`src/rtl/tmds_encoder_pkg.sv`:
```
// Shared HDMI constants: TMDS control tokens, disparity width, 720p line timing,
// and the stage-1 transition-minimising helper.
package tmds_encoder_pkg;

  localparam int CNT_W = 5;

  localparam logic [9:0] TOK_C00 = 10'b1101010100;
  localparam logic [9:0] TOK_C01 = 10'b0010101011;
  localparam logic [9:0] TOK_C10 = 10'b0101010100;
  localparam logic [9:0] TOK_C11 = 10'b1010101011;

  // 1280x720@60 horizontal timing (front porch + sync + back porch = blanking)
  localparam int H_ACTIVE = 1280;
  localparam int H_FRONT  = 110;
  localparam int H_SYNC   = 40;
  localparam int H_BACK   = 220;
  localparam int H_BLANK  = H_FRONT + H_SYNC + H_BACK;
  localparam int H_TOTAL  = H_ACTIVE + H_BLANK;

  function automatic logic [8:0] tmds_qm(input logic [7:0] d, input logic use_xnor);
    logic [8:0] q;
    q    = 9'd0;
    q[0] = d[0];
    for (int i = 1; i < 8; i++) begin
      q[i] = use_xnor ? ~(q[i-1] ^ d[i]) : (q[i-1] ^ d[i]);
    end
    q[8] = ~use_xnor;
    return q;
  endfunction

  function automatic logic [9:0] control_token(input logic [1:0] c);
    logic [9:0] t;
    case (c)
      2'b00:   t = TOK_C00;
      2'b01:   t = TOK_C01;
      2'b10:   t = TOK_C10;
      2'b11:   t = TOK_C11;
      default: t = TOK_C00;
    endcase
    return t;
  endfunction

endpackage

```
`src/rtl/tmds_encoder_popcount8.sv`:
```
// Combinational count of ones in an 8-bit word.
module tmds_popcount8 (
  input  logic [7:0] a,
  output logic [3:0] ones
);

  always_comb begin
    ones = 4'd0;
    for (int i = 0; i < 8; i++) begin
      ones = ones + {3'd0, a[i]};
    end
  end

endmodule

```
`src/rtl/tmds_encoder.sv`:
```
// DVI 1.0 TMDS 8b/10b encoder: input register, q_m stage, DC-balancing output stage.
import tmds_encoder_pkg::*;

module tmds_encoder (
  input  logic       clk,
  input  logic       rst,
  input  logic       de,
  input  logic [7:0] din,
  input  logic       c0,
  input  logic       c1,
  output logic [9:0] dout
);

  logic                    de0_q, de0_d;
  logic [7:0]              din0_q, din0_d;
  logic [1:0]              ctl0_q, ctl0_d;
  logic [8:0]              qm1_q, qm1_d;
  logic                    de1_q, de1_d;
  logic [1:0]              ctl1_q, ctl1_d;
  logic [9:0]              dout_q, dout_d;
  logic signed [CNT_W-1:0] cnt_q, cnt_d;

  logic [3:0]              n1_din;
  logic [3:0]              n1_qm;
  logic                    use_xnor;
  logic signed [CNT_W-1:0] n1_s, n0_s, balance_s, qm8_x2_s, not_qm8_x2_s;

  tmds_popcount8 u_pop_din (.a(din0_q),      .ones(n1_din));
  tmds_popcount8 u_pop_qm  (.a(qm1_q[7:0]),  .ones(n1_qm));

  always_comb begin
    de0_d  = de;
    din0_d = din;
    ctl0_d = {c1, c0};

    use_xnor = (n1_din > 4'd4) || ((n1_din == 4'd4) && (din0_q[0] == 1'b0));
    qm1_d    = tmds_qm(din0_q, use_xnor);
    de1_d    = de0_q;
    ctl1_d   = ctl0_q;

    n1_s         = $signed({1'b0, n1_qm});
    n0_s         = 5'sd8 - n1_s;
    balance_s    = n1_s - n0_s;
    qm8_x2_s     = qm1_q[8] ? 5'sd2 : 5'sd0;
    not_qm8_x2_s = qm1_q[8] ? 5'sd0 : 5'sd2;

    // Disparity stays within -8..+8, so 5-bit signed sums never wrap
    if (!de1_q) begin
      dout_d = control_token(ctl1_q);
      cnt_d  = 5'sd0;
    end else if ((cnt_q == 5'sd0) || (balance_s == 5'sd0)) begin
      if (qm1_q[8]) begin
        dout_d = {2'b01, qm1_q[7:0]};
        cnt_d  = cnt_q + balance_s;
      end else begin
        dout_d = {2'b10, ~qm1_q[7:0]};
        cnt_d  = cnt_q - balance_s;
      end
    end else if (((cnt_q > 5'sd0) && (balance_s > 5'sd0)) ||
                 ((cnt_q < 5'sd0) && (balance_s < 5'sd0))) begin
      dout_d = {1'b1, qm1_q[8], ~qm1_q[7:0]};
      cnt_d  = cnt_q + qm8_x2_s - balance_s;
    end else begin
      dout_d = {1'b0, qm1_q[8], qm1_q[7:0]};
      cnt_d  = cnt_q + balance_s - not_qm8_x2_s;
    end
  end

  always_ff @(posedge clk or posedge rst) begin
    if (rst) begin
      de0_q  <= 1'b0;
      din0_q <= 8'd0;
      ctl0_q <= 2'd0;
      qm1_q  <= 9'd0;
      de1_q  <= 1'b0;
      ctl1_q <= 2'd0;
      dout_q <= 10'd0;
      cnt_q  <= 5'sd0;
    end else begin
      de0_q  <= de0_d;
      din0_q <= din0_d;
      ctl0_q <= ctl0_d;
      qm1_q  <= qm1_d;
      de1_q  <= de1_d;
      ctl1_q <= ctl1_d;
      dout_q <= dout_d;
      cnt_q  <= cnt_d;
    end
  end

  assign dout = dout_q;

endmodule
```
`config.mk`:
```
export PLATFORM = asap7
export DESIGN_NAME = tmds_encoder
export DESIGN_NICKNAME = d
export VERILOG_FILES = /design/src/rtl/tmds_encoder_pkg.sv /design/src/rtl/tmds_encoder_popcount8.sv /design/src/rtl/tmds_encoder.sv
export SDC_FILE = /design/constraint.sdc
export NUM_CORES = 1
export LEC_CHECK = 0
export BUFFER_PORTS_ARGS = -buffer_cell BUFx4_ASAP7_75t_R
export CAP_MARGIN = 20
export CORE_MARGIN = 1
export CORE_UTILIZATION = 49
export CORNER = TC
export CTS_CLUSTER_DIAMETER = 50
export DETAILED_ROUTE_END_ITERATION = 8
export GPL_TIMING_DRIVEN = 1
export PLACE_DENSITY = 0.72
export RECOVER_POWER = 50
export SLEW_MARGIN = 20
export SYNTH_ARGS = -nofsm -noshare
export SYNTH_HDL_FRONTEND = slang
export SYNTH_HIERARCHICAL = 1
export SYNTH_MINIMUM_KEEP_SIZE = 0
export SYNTH_SLANG_ARGS = --single-unit
```
`constraint.sdc`:
```
# times in ps, capacitances in fF
create_clock -name clk -period 550 [get_ports clk]
set_input_delay 55 -clock clk [delete_from_list [all_inputs] [get_ports clk]]
set_output_delay 55 -clock clk [all_outputs]
set_load 1 [all_outputs]
```
==> results.toml, run 1 <==
[floorplan]
fp.dieW_um = 10.5
io_pins = 23
core.rowCount = 31
die_y_um = 10.5
initial_core_util = 0.501
dieArea_um2 = 111
core_area_um2 = 71.0

[place]
dp_hpwl_um = 400
post_dp_cell_area_um2 = 42.3
port_buffers = 22
dp_slack_ps = -87.7
place_congestion = 0.540

[clocking]
root_buffer = "BUFx2"
clock_latency_ps = 53
clkTransAtPathRegs_ps = 34
ctsHtreeMaxLevel = 2
cts.sinks = 37
clock_path_buffers = 2
numCtsBuffers = 5
cts_tree = "done"

[worst_setup_path]
worstSetupStartpointType = "register"
critical-path-max-stage-delay_ps = 67
worstPathRequired_ps = 583
path_cells = "INVx1, INVx2, FAx1, INVx1, FAx1, INVx1, FAx1, FAx1, INVx1, AND4x2, NOR2x2, FAx1, INVx1, AND4x1, XOR2x2, AO221x1, AOI211x1"
slowest_stage = "DFFASRHQNx1"
worstPathArrival_ps = 670
worstSetupEndpointType = "register"
critical_path_class = "register to register"
crit_fanout = 2

[routing]
avgRoutedWirePerCell_um = 1.27
dr.pass1.iters = 3
vias = 2183
via_per_inst = 5.36
ant_nets = 0
wirelength_um = 516
drc = 0
drtIter0Drc = 32

[grt]
grt_pass1_wl_um = 880
grt_max_degree = 38
gr-total-overflow = 0
grtUsageTotal = 0.0617
grt_pass1_vias = 2111

[flow_run]
maxCapViolations = 0

[synthesis]
yosysSeqAreaShare = 0.395
synth_area_per_cell_um2 = 0.151
ys_types = 33
synth-seq-cells = 37
synthesis.area_um2 = 35.5
yosys_warnings = 34
synthCells = 236

[timing]
max_freq_ghz = 1.57
finalCriticalPeriod_ps = 637
slew_headroom = 0.513
tightestPinTransition_ps = 156
hold_viol = 0
final.setup_skew_ps = 4.42
final.period_utilization = 1.16
drv_slew = 0
worst_slack_ps = -87.0
setup_viol = 13
grt_setup_unrepaired = "true"

[run_status]
violations = "setup timing"
status = "finished, violations left"

[finish]
final_cell_mix = "INVx1, DFFASRHQNx1, TIEHIx1"
insertedDiodeCount = 0
seqCellArea_um2 = 14.0
final_core_util = 0.641
fin_area_um2 = 45.5
multi_input_comb_area_um2 = 17.9
nFillCells = 359
drive_gt1_frac = 0.412
final_common_cell = "INVx1"
nets = 370
area_growth_pct = 28.0

[hold_path]
holdCritPathClass = "primary input to register"
## final timing paths
kind | cells past startpoint | slack [ps] | endpoint | start
hold / removal | 1 | 4 | din0_q[0]$_DFF_PP0_ | din[0]
setup / recovery | 17 | -87 | cnt_q[4]$_DFF_PP0_ | qm1_q[0]$_DFF_PP0_
setup reg to reg | 17 | -87 | cnt_q[4]$_DFF_PP0_ | qm1_q[0]$_DFF_PP0_
hold reg to reg | 1 | 41 | ctl1_q[0]$_DFF_PP0_ | ctl0_q[0]$_DFF_PP0_
min in group asynchronous | 3 | 54 | din0_q[7]$_DFF_PP0_ | rst
max in group asynchronous | 3 | 457 | cnt_q[3]$_DFF_PP0_ | rst
## kinds of logic (layout without fill, tap and decap cells)
family          after synthesis  count (layout)  share of synthesized area
buf+inv                      73             143                      0.115
simple gates                 45              48                      0.125
fa+ha+maj                    13              13                     0.0747
other cells                   1              37                    0.00123
flops                        37              37                      0.395
compound gates               35              35                      0.144
xor+xnor                     32              32                      0.146
## cells in the mapped netlist, drive strengths merged
library cell	count	area, um2
AOI21	2	0.233
AO21	7	0.612
DFFASRHQN	37	14.0
AND2	12	1.34
XOR2	6	0.962
OR3	10	0.875
AO33	2	0.292
AND3	3	0.262
AND5	1	0.117
OA33	1	0.146
OAI21	9	1.05
XNOR2	26	4.21
BUF	7	1.18
AO221	2	0.292
AOI22	1	0.146
NOR2	9	0.904
AOI211	1	0.175
OR2	2	0.175
AO31	8	1.87
AND4	3	0.335
AO222	1	0.175
NAND2	5	0.437
FA	13	2.65
AO22	1	0.131
TIEHI	1	0.0437
INV	66	2.90
## routing by layer
metal  GRT usage  up-vias  wire [um]
M1             -      869          -
M2         0.112     1216        165
M3         0.146       89        296
M4        0.0246        9         44
M5        0.0149        0         10
M6             0        0          0
M7             0        -          0
## registers in the layout, indices dropped and copies added (netlist names)
register and count:
cnt_q 4, din0_q 8, de1_q 1, qm1_q 9
ctl0_q 2, de0_q 1, ctl1_q 2, dout 10
## cell type report
type / count / share of cell area
tap: 62 / 0.0397
clock inverter: 1 / 0.00224
inverter: 66 / 0.0641
timing repair buffer: 69 / 0.139
tie: 37 / 0.0356
clock buffer: 7 / 0.0163
sequential: 37 / 0.308
multi-input combinational: 128 / 0.394
## worst max-delay path: cells and delay by family, from the launching register on
kind                     cells  cell delay [ps]
buffers and inverters        6              107
XOR/XNOR                     1               28
flip-flops                   1               67
AO/OA/AOI/OAI                2               48
AND/OR/NAND/NOR              3               93
adder cells (fa/ha/maj)      5              272
## timing repair
| action | 4_1_cts | 5_1_grt |
|---|---|---|
| endpoints found under the setup margin | 13 | 16 |
| hold buffers | 0 | 8 |
| setup buffers | 9 | 6 |
| resized for setup | 5 | 2 |
| hold endpoints to repair | 0 | 8 |
| pin swaps | 25 | 10 |
| gates cloned | 3 | 0 |
## per-stage QoR
stage                     cells  hold WS [ps]  TNS [ps]
after floorplan             272          44.6      -893
after global placement      375          46.6      -734
after detailed placement    375          47.3      -902
after CTS                   394          2.21      -834
after global routing        407         0.274     -1221
final                       407          4.35      -905
Power of run 1 is left out: the tool's default activity adds up to more than one toggle a clock period on the data nets, which glitch-free logic cannot reach.
==> run 2, diff against run 1 <==
--- a/config.mk
+++ b/config.mk
@@ -13,9 +13,11 @@
 export CTS_CLUSTER_DIAMETER = 50
 export DETAILED_ROUTE_END_ITERATION = 8
 export GPL_TIMING_DRIVEN = 1
+export MAX_ROUTING_LAYER = M5
 export PLACE_DENSITY = 0.72
 export RECOVER_POWER = 50
-export SLEW_MARGIN = 20
+export SKIP_CTS_REPAIR_TIMING = 1
+export SLEW_MARGIN = 0
 export SYNTH_ARGS = -nofsm -noshare
 export SYNTH_HDL_FRONTEND = slang
 export SYNTH_HIERARCHICAL = 1
==> results.toml, run 2 (synthesis gave the netlist of run 1 again) <==
[run_status]
status = "finished, violations left"
violations = "setup timing"

[floorplan]
die_y_um = 10.5
io_pins = 23
initial_core_util = 0.501
fp.dieW_um = 10.5
core_area_um2 = 71.0
dieArea_um2 = 111
core.rowCount = 31

[place]
place_congestion = 0.601
post_dp_cell_area_um2 = 42.3
port_buffers = 22
dp_slack_ps = -84.2
dp_hpwl_um = 388

[timing]
worst_slack_ps = -96.2
finalCriticalPeriod_ps = 646
setup_viol = 13
final.setup_skew_ps = 4.84
hold_viol = 0
tightestPinTransition_ps = 157
drv_slew = 0
final.period_utilization = 1.17
max_freq_ghz = 1.55
grt_setup_unrepaired = "true"
slew_headroom = 0.508

[routing]
via_per_inst = 5.33
wirelength_um = 497
avgRoutedWirePerCell_um = 1.22
vias = 2163
dr.pass1.iters = 4
drc = 0
ant_nets = 0
drtIter0Drc = 21

[finish]
final_cell_mix = "INVx1, DFFASRHQNx1, TIEHIx1"
area_growth_pct = 27.9
largest_reg_flops = 10
fin_area_um2 = 45.5
nFillCells = 343
drive_gt1_frac = 0.410
final_common_cell = "INVx1"
insertedDiodeCount = 0
nets = 369

[clocking]
clock_latency_ps = 53
root_buffer = "BUFx2"
cts_tree = "done"
clkTransAtPathRegs_ps = 34
numCtsBuffers = 5
cts.sinks = 37
clock_path_buffers = 2
ctsHtreeMaxLevel = 2

[worst_setup_path]
r2r_setup_slack_ps = -96
r2r-end = "cnt_q[4]$_DFF_PP0_"
worstPathArrival_ps = 680
cp-endpoint = "cnt_q[4]$_DFF_PP0_"
worstSetupEndpointType = "register"
rr_worst_depth = 17
worstSetupStartpointType = "register"
r2r-start = "qm1_q[0]$_DFF_PP0_"
worstPathRequired_ps = 583
critPathLaunch = "qm1_q[0]$_DFF_PP0_"
crit_fanout = 2
critical_path_class = "register to register"

[flow_run]
maxCapViolations = 0

[hold_path]
holdCritPathClass = "primary input to register"

[grt]
grt_max_degree = 38
grtUsageTotal = 0.0741
grt_pass1_wl_um = 818
grt_pass1_vias = 2020
gr-total-overflow = 0
==> run 2: changes by cell type in the layout (fill, tap and decap cells not counted), sizes merged <==
| cell | before | now |
|---|---|---|
| BUF | 76 | 75 |
==> run 2: worst min-delay path by stage <==
stage | startpoint | to | slack, ps | depth (start not counted)
2_1_floorplan | c0 | ctl0_q[0]$_DFF_PP0_ | 45 | 0
3_3_place_gp | ctl0_q[1]$_DFF_PP0_ | ctl1_q[1]$_DFF_PP0_ | 47 | 1
3_5_place_dp | de0_q$_DFF_PP0_ | de1_q$_DFF_PP0_ | 47 | 1
4_1_cts | din[4] | din0_q[4]$_DFF_PP0_ | 3 | 1
5_1_grt | din[0] | din0_q[0]$_DFF_PP0_ | 0.2 | 1
6_report | din[0] | din0_q[0]$_DFF_PP0_ | 4 | 1
==> run 2: layout make-up <==
class	count	area (um2)	share of cell area
clock inverter	1	0.102	0.00224
tie	37	1.62	0.0356
tap	62	1.81	0.0398
sequential	37	14.0	0.308
inverter	66	2.92	0.0641
clock buffer	7	0.744	0.0164
multi-input combinational	128	17.9	0.395
timing repair buffer	68	6.31	0.139
==> run 2: metrics by stage <==
stage / hold WS [ps] / std cells / TNS (ps) / utilization
after floorplan: 44.6 / 272 / -893 / -
after global placement: 46.7 / 375 / -739 / 0.596
after detailed placement: 47.3 / 375 / -890 / 0.596
after CTS: 2.58 / 383 / -997 / 0.608
after global routing: 0.245 / 406 / -1267 / 0.641
final: 4.35 / 406 / -991 / 0.641
==> run 2: worst max-delay path, cell delays in order (launching register included) <==
cell and delay [ps]:
DFFASRHQNx1 68, INVx1 13, INVx1 13, FAx1 62
INVx1 20, FAx1 54, INVx1 20, FAx1 32
FAx1 49, BUFx3 27, XNOR2x2 39, FAx1 33
FAx1 68, INVx1 22, AND4x1 34, XOR2x2 28
AO221x1 31, AOI211x1 15
==> run 2: routing by layer <==
layer	wire length, um	track usage	up-vias
M7	0	-	-
M6	0	-	0
M5	10	0.0172	0
M4	38	0.0184	12
M3	277	0.123	84
M2	169	0.117	1201
M1	-	-	866
Power of run 2 is left out for the same reason.
==> run 3, diff against run 2 <==
--- a/config.mk
+++ b/config.mk
@@ -5,6 +5,7 @@
 export SDC_FILE = /design/constraint.sdc
 export NUM_CORES = 1
 export LEC_CHECK = 0
+export ABC_AREA = 1
 export BUFFER_PORTS_ARGS = -buffer_cell BUFx4_ASAP7_75t_R
 export CAP_MARGIN = 20
 export CORE_MARGIN = 1
==> results.toml, run 3 <==
[timing]
final.period_utilization = 1.07
slew_headroom = 0.527
max_freq_ghz = 1.70
holdWs_ps = 4.54
final.setup_skew_ps = 5.61
setup_viol = 13
finalCriticalPeriod_ps = 588
hold_viol = 0
tightestPinTransition_ps = 151
grt_setup_unrepaired = "true"
worst_slack_ps = -38.3
drv_slew = 0

[clocking]
ctsHtreeMaxLevel = 2
clock_latency_ps = 53
clkTransAtPathRegs_ps = 33
cts.sinks = 37
cts_tree = "done"
numCtsBuffers = 5
root_buffer = "BUFx2"
clock_path_buffers = 2

[worst_setup_path]
r2r-end = "dout[7]$_DFF_PP0_"
cpLargestDelayFamily = "adder cells"
critical_path_class = "register to register"
slowest_stage = "DFFASRHQNx1"
worstSetupEndpointType = "register"
r2r-start = "qm1_q[3]$_DFF_PP0_"
critPathMostFrequentCell = "FAx1"
worstPathRequired_ps = 586
worstPathArrival_ps = 624
worstSetupStartpointType = "register"
crit_fanout = 5
rr_worst_depth = 18
critical-path-max-stage-delay_ps = 66
r2r_setup_slack_ps = -38
path_buf_inv = 6
path_cells = "INVx1, INVx2, FAx1, INVx1, FAx1, INVx1, FAx1, FAx1, BUFx3, INVx2, NAND3x1, OAI21x1, XOR2x2, XNOR2x2, NAND2x2, OA21x2, XOR2x1, AO21x1"

[finish]
nFillCells = 399
insertedDiodeCount = 0
final_common_cell = "INVx1"
final_cell_mix = "INVx1, DFFASRHQNx1, TIEHIx1"
area_growth_pct = 25.2
drive_gt1_frac = 0.333
largest_reg_flops = 10
nets = 373

[floorplan]
die_y_um = 10.5
core.rowCount = 31
core_area_um2 = 70.5
fp.dieW_um = 10.5
initial_core_util = 0.499
dieArea_um2 = 110
io_pins = 23

[synthesis]
synthTopCellsByArea = "DFFASRHQNx1, INVx1, FAx1"
netlist.area_leader.share = 0.399
synth_most_common_cell = "INVx1"
yosysSeqAreaShare = 0.399
dominantRegCellSynth = "DFFASRHQNx1"
synth-seq-cells = 37
synth_area_per_cell_um2 = 0.138
ys_types = 26
yosysTopAreaCell = "DFFASRHQNx1"
synthesis.area_um2 = 35.2
ys_async_sr_fraction = 1.00
synth_common_cells = "INVx1, DFFASRHQNx1, AO21x1"
yosys_warnings = 34
synthCells = 255

[run_status]
violations = "setup timing"
status = "finished, violations left"

[routing]
drc = 0
dr.pass1.iters = 2
vias = 2061
wirelength_um = 437
avgRoutedWirePerCell_um = 1.07
drtIter0Drc = 15
via_per_inst = 5.03
ant_nets = 0

[grt]
grt_max_degree = 38
grtUsageTotal = 0.0721
gr-total-overflow = 0
grt_pass1_wl_um = 794
grt_pass1_vias = 2004

[place]
dp_hpwl_um = 388
port_buffers = 22
dp_slack_ps = -88.1
place_congestion = 0.617

[hold_path]
worstHoldStart = "de"
holdPathStages = 1
holdCritPathClass = "primary input to register"
worstHoldEndpoint = "de0_q$_DFF_PP0_"

[flow_run]
maxCapViolations = 0
-- run 3: cell count changes in the layout (fill, tap and decap cells not counted), moves of 8 or more --
cell,delta
AO21x1,+9
OA21x2,+8
XOR2x1,+8
XNOR2x2,-17
AO31x2,-8
INVx2,+9
AOI21x1,+10
-- run 3: area by class of cell --
class | instances | area (um2) | area share
Inverter | 72 | 3.34 | 0.0758
Clock buffer | 8 | 0.846 | 0.0192
Timing Repair Buffer | 51 | 4.83 | 0.110
Multi-Input combinational cell | 143 | 17.6 | 0.399
Sequential cell | 37 | 14.0 | 0.318
Tap cell | 62 | 1.81 | 0.0410
Tie cell | 37 | 1.62 | 0.0367
-- run 3: logic make-up after synthesis --
logic type | Yosys count | share of synthesized area
DFF | 37 | 0.399
buffers and inverters | 75 | 0.104
adders and majority gates | 15 | 0.0829
xor gates and xnor gates | 25 | 0.118
AOI/OAI and AO/OA | 51 | 0.152
other | 1 | 0.00124
and+or+nand+nor | 51 | 0.143
-- run 3: worst max-delay path by stage --
stage                       start                 end  slack (ps)  cells past startpoint
6_report       qm1_q[3]$_DFF_PP0_   dout[7]$_DFF_PP0_         -38                     18
5_1_grt        qm1_q[3]$_DFF_PP0_   dout[3]$_DFF_PP0_         -67                     18
4_1_cts        qm1_q[1]$_DFF_PP0_  cnt_q[3]$_DFF_PP0_         -92                     17
3_5_place_dp   qm1_q[1]$_DFF_PP0_  cnt_q[3]$_DFF_PP0_         -88                     17
3_3_place_gp   qm1_q[1]$_DFF_PP0_  cnt_q[4]$_DFF_PP0_         -77                     17
2_1_floorplan  qm1_q[1]$_DFF_PP0_   dout[0]$_DFF_PP0_         -82                     18
-- run 3: routing by layer --
| layer | up-vias | track usage | wire length [um] |
|---|---|---|---|
| M1 | 869 | - | - |
| M2 | 1122 | 0.114 | 165 |
| M3 | 58 | 0.124 | 242 |
| M4 | 12 | 0.0169 | 20 |
| M5 | 0 | 0.0126 | 8 |
| M6 | 0 | - | 0 |
| M7 | - | - | 0 |
-- run 3: through the flow --
stage / area [um2] / TNS, ps / instances / util
finish: 44.1 / -432 / 410 / 0.625
detailed placement: 42.6 / -1013 / 397 / 0.604
floorplan: 36.8 / -969 / 291 / -
global placement: 42.6 / -896 / 397 / 0.604
global route: 44.1 / -792 / 410 / 0.625
CTS: 43.4 / -1103 / 405 / 0.616
-- run 3: worst reg2reg max path: stages, from the launching register on --
cell and delay [ps]:
DFFASRHQNx1 66, INVx1 16, INVx2 11, FAx1 59, INVx1 19, FAx1 50
INVx1 19, FAx1 33, FAx1 45, BUFx3 29, INVx2 8, NAND3x1 19
OAI21x1 21, XOR2x2 39, XNOR2x2 39, NAND2x2 14, OA21x2 39, XOR2x1 28
AO21x1 20
Power of run 3 is left out for the same reason.
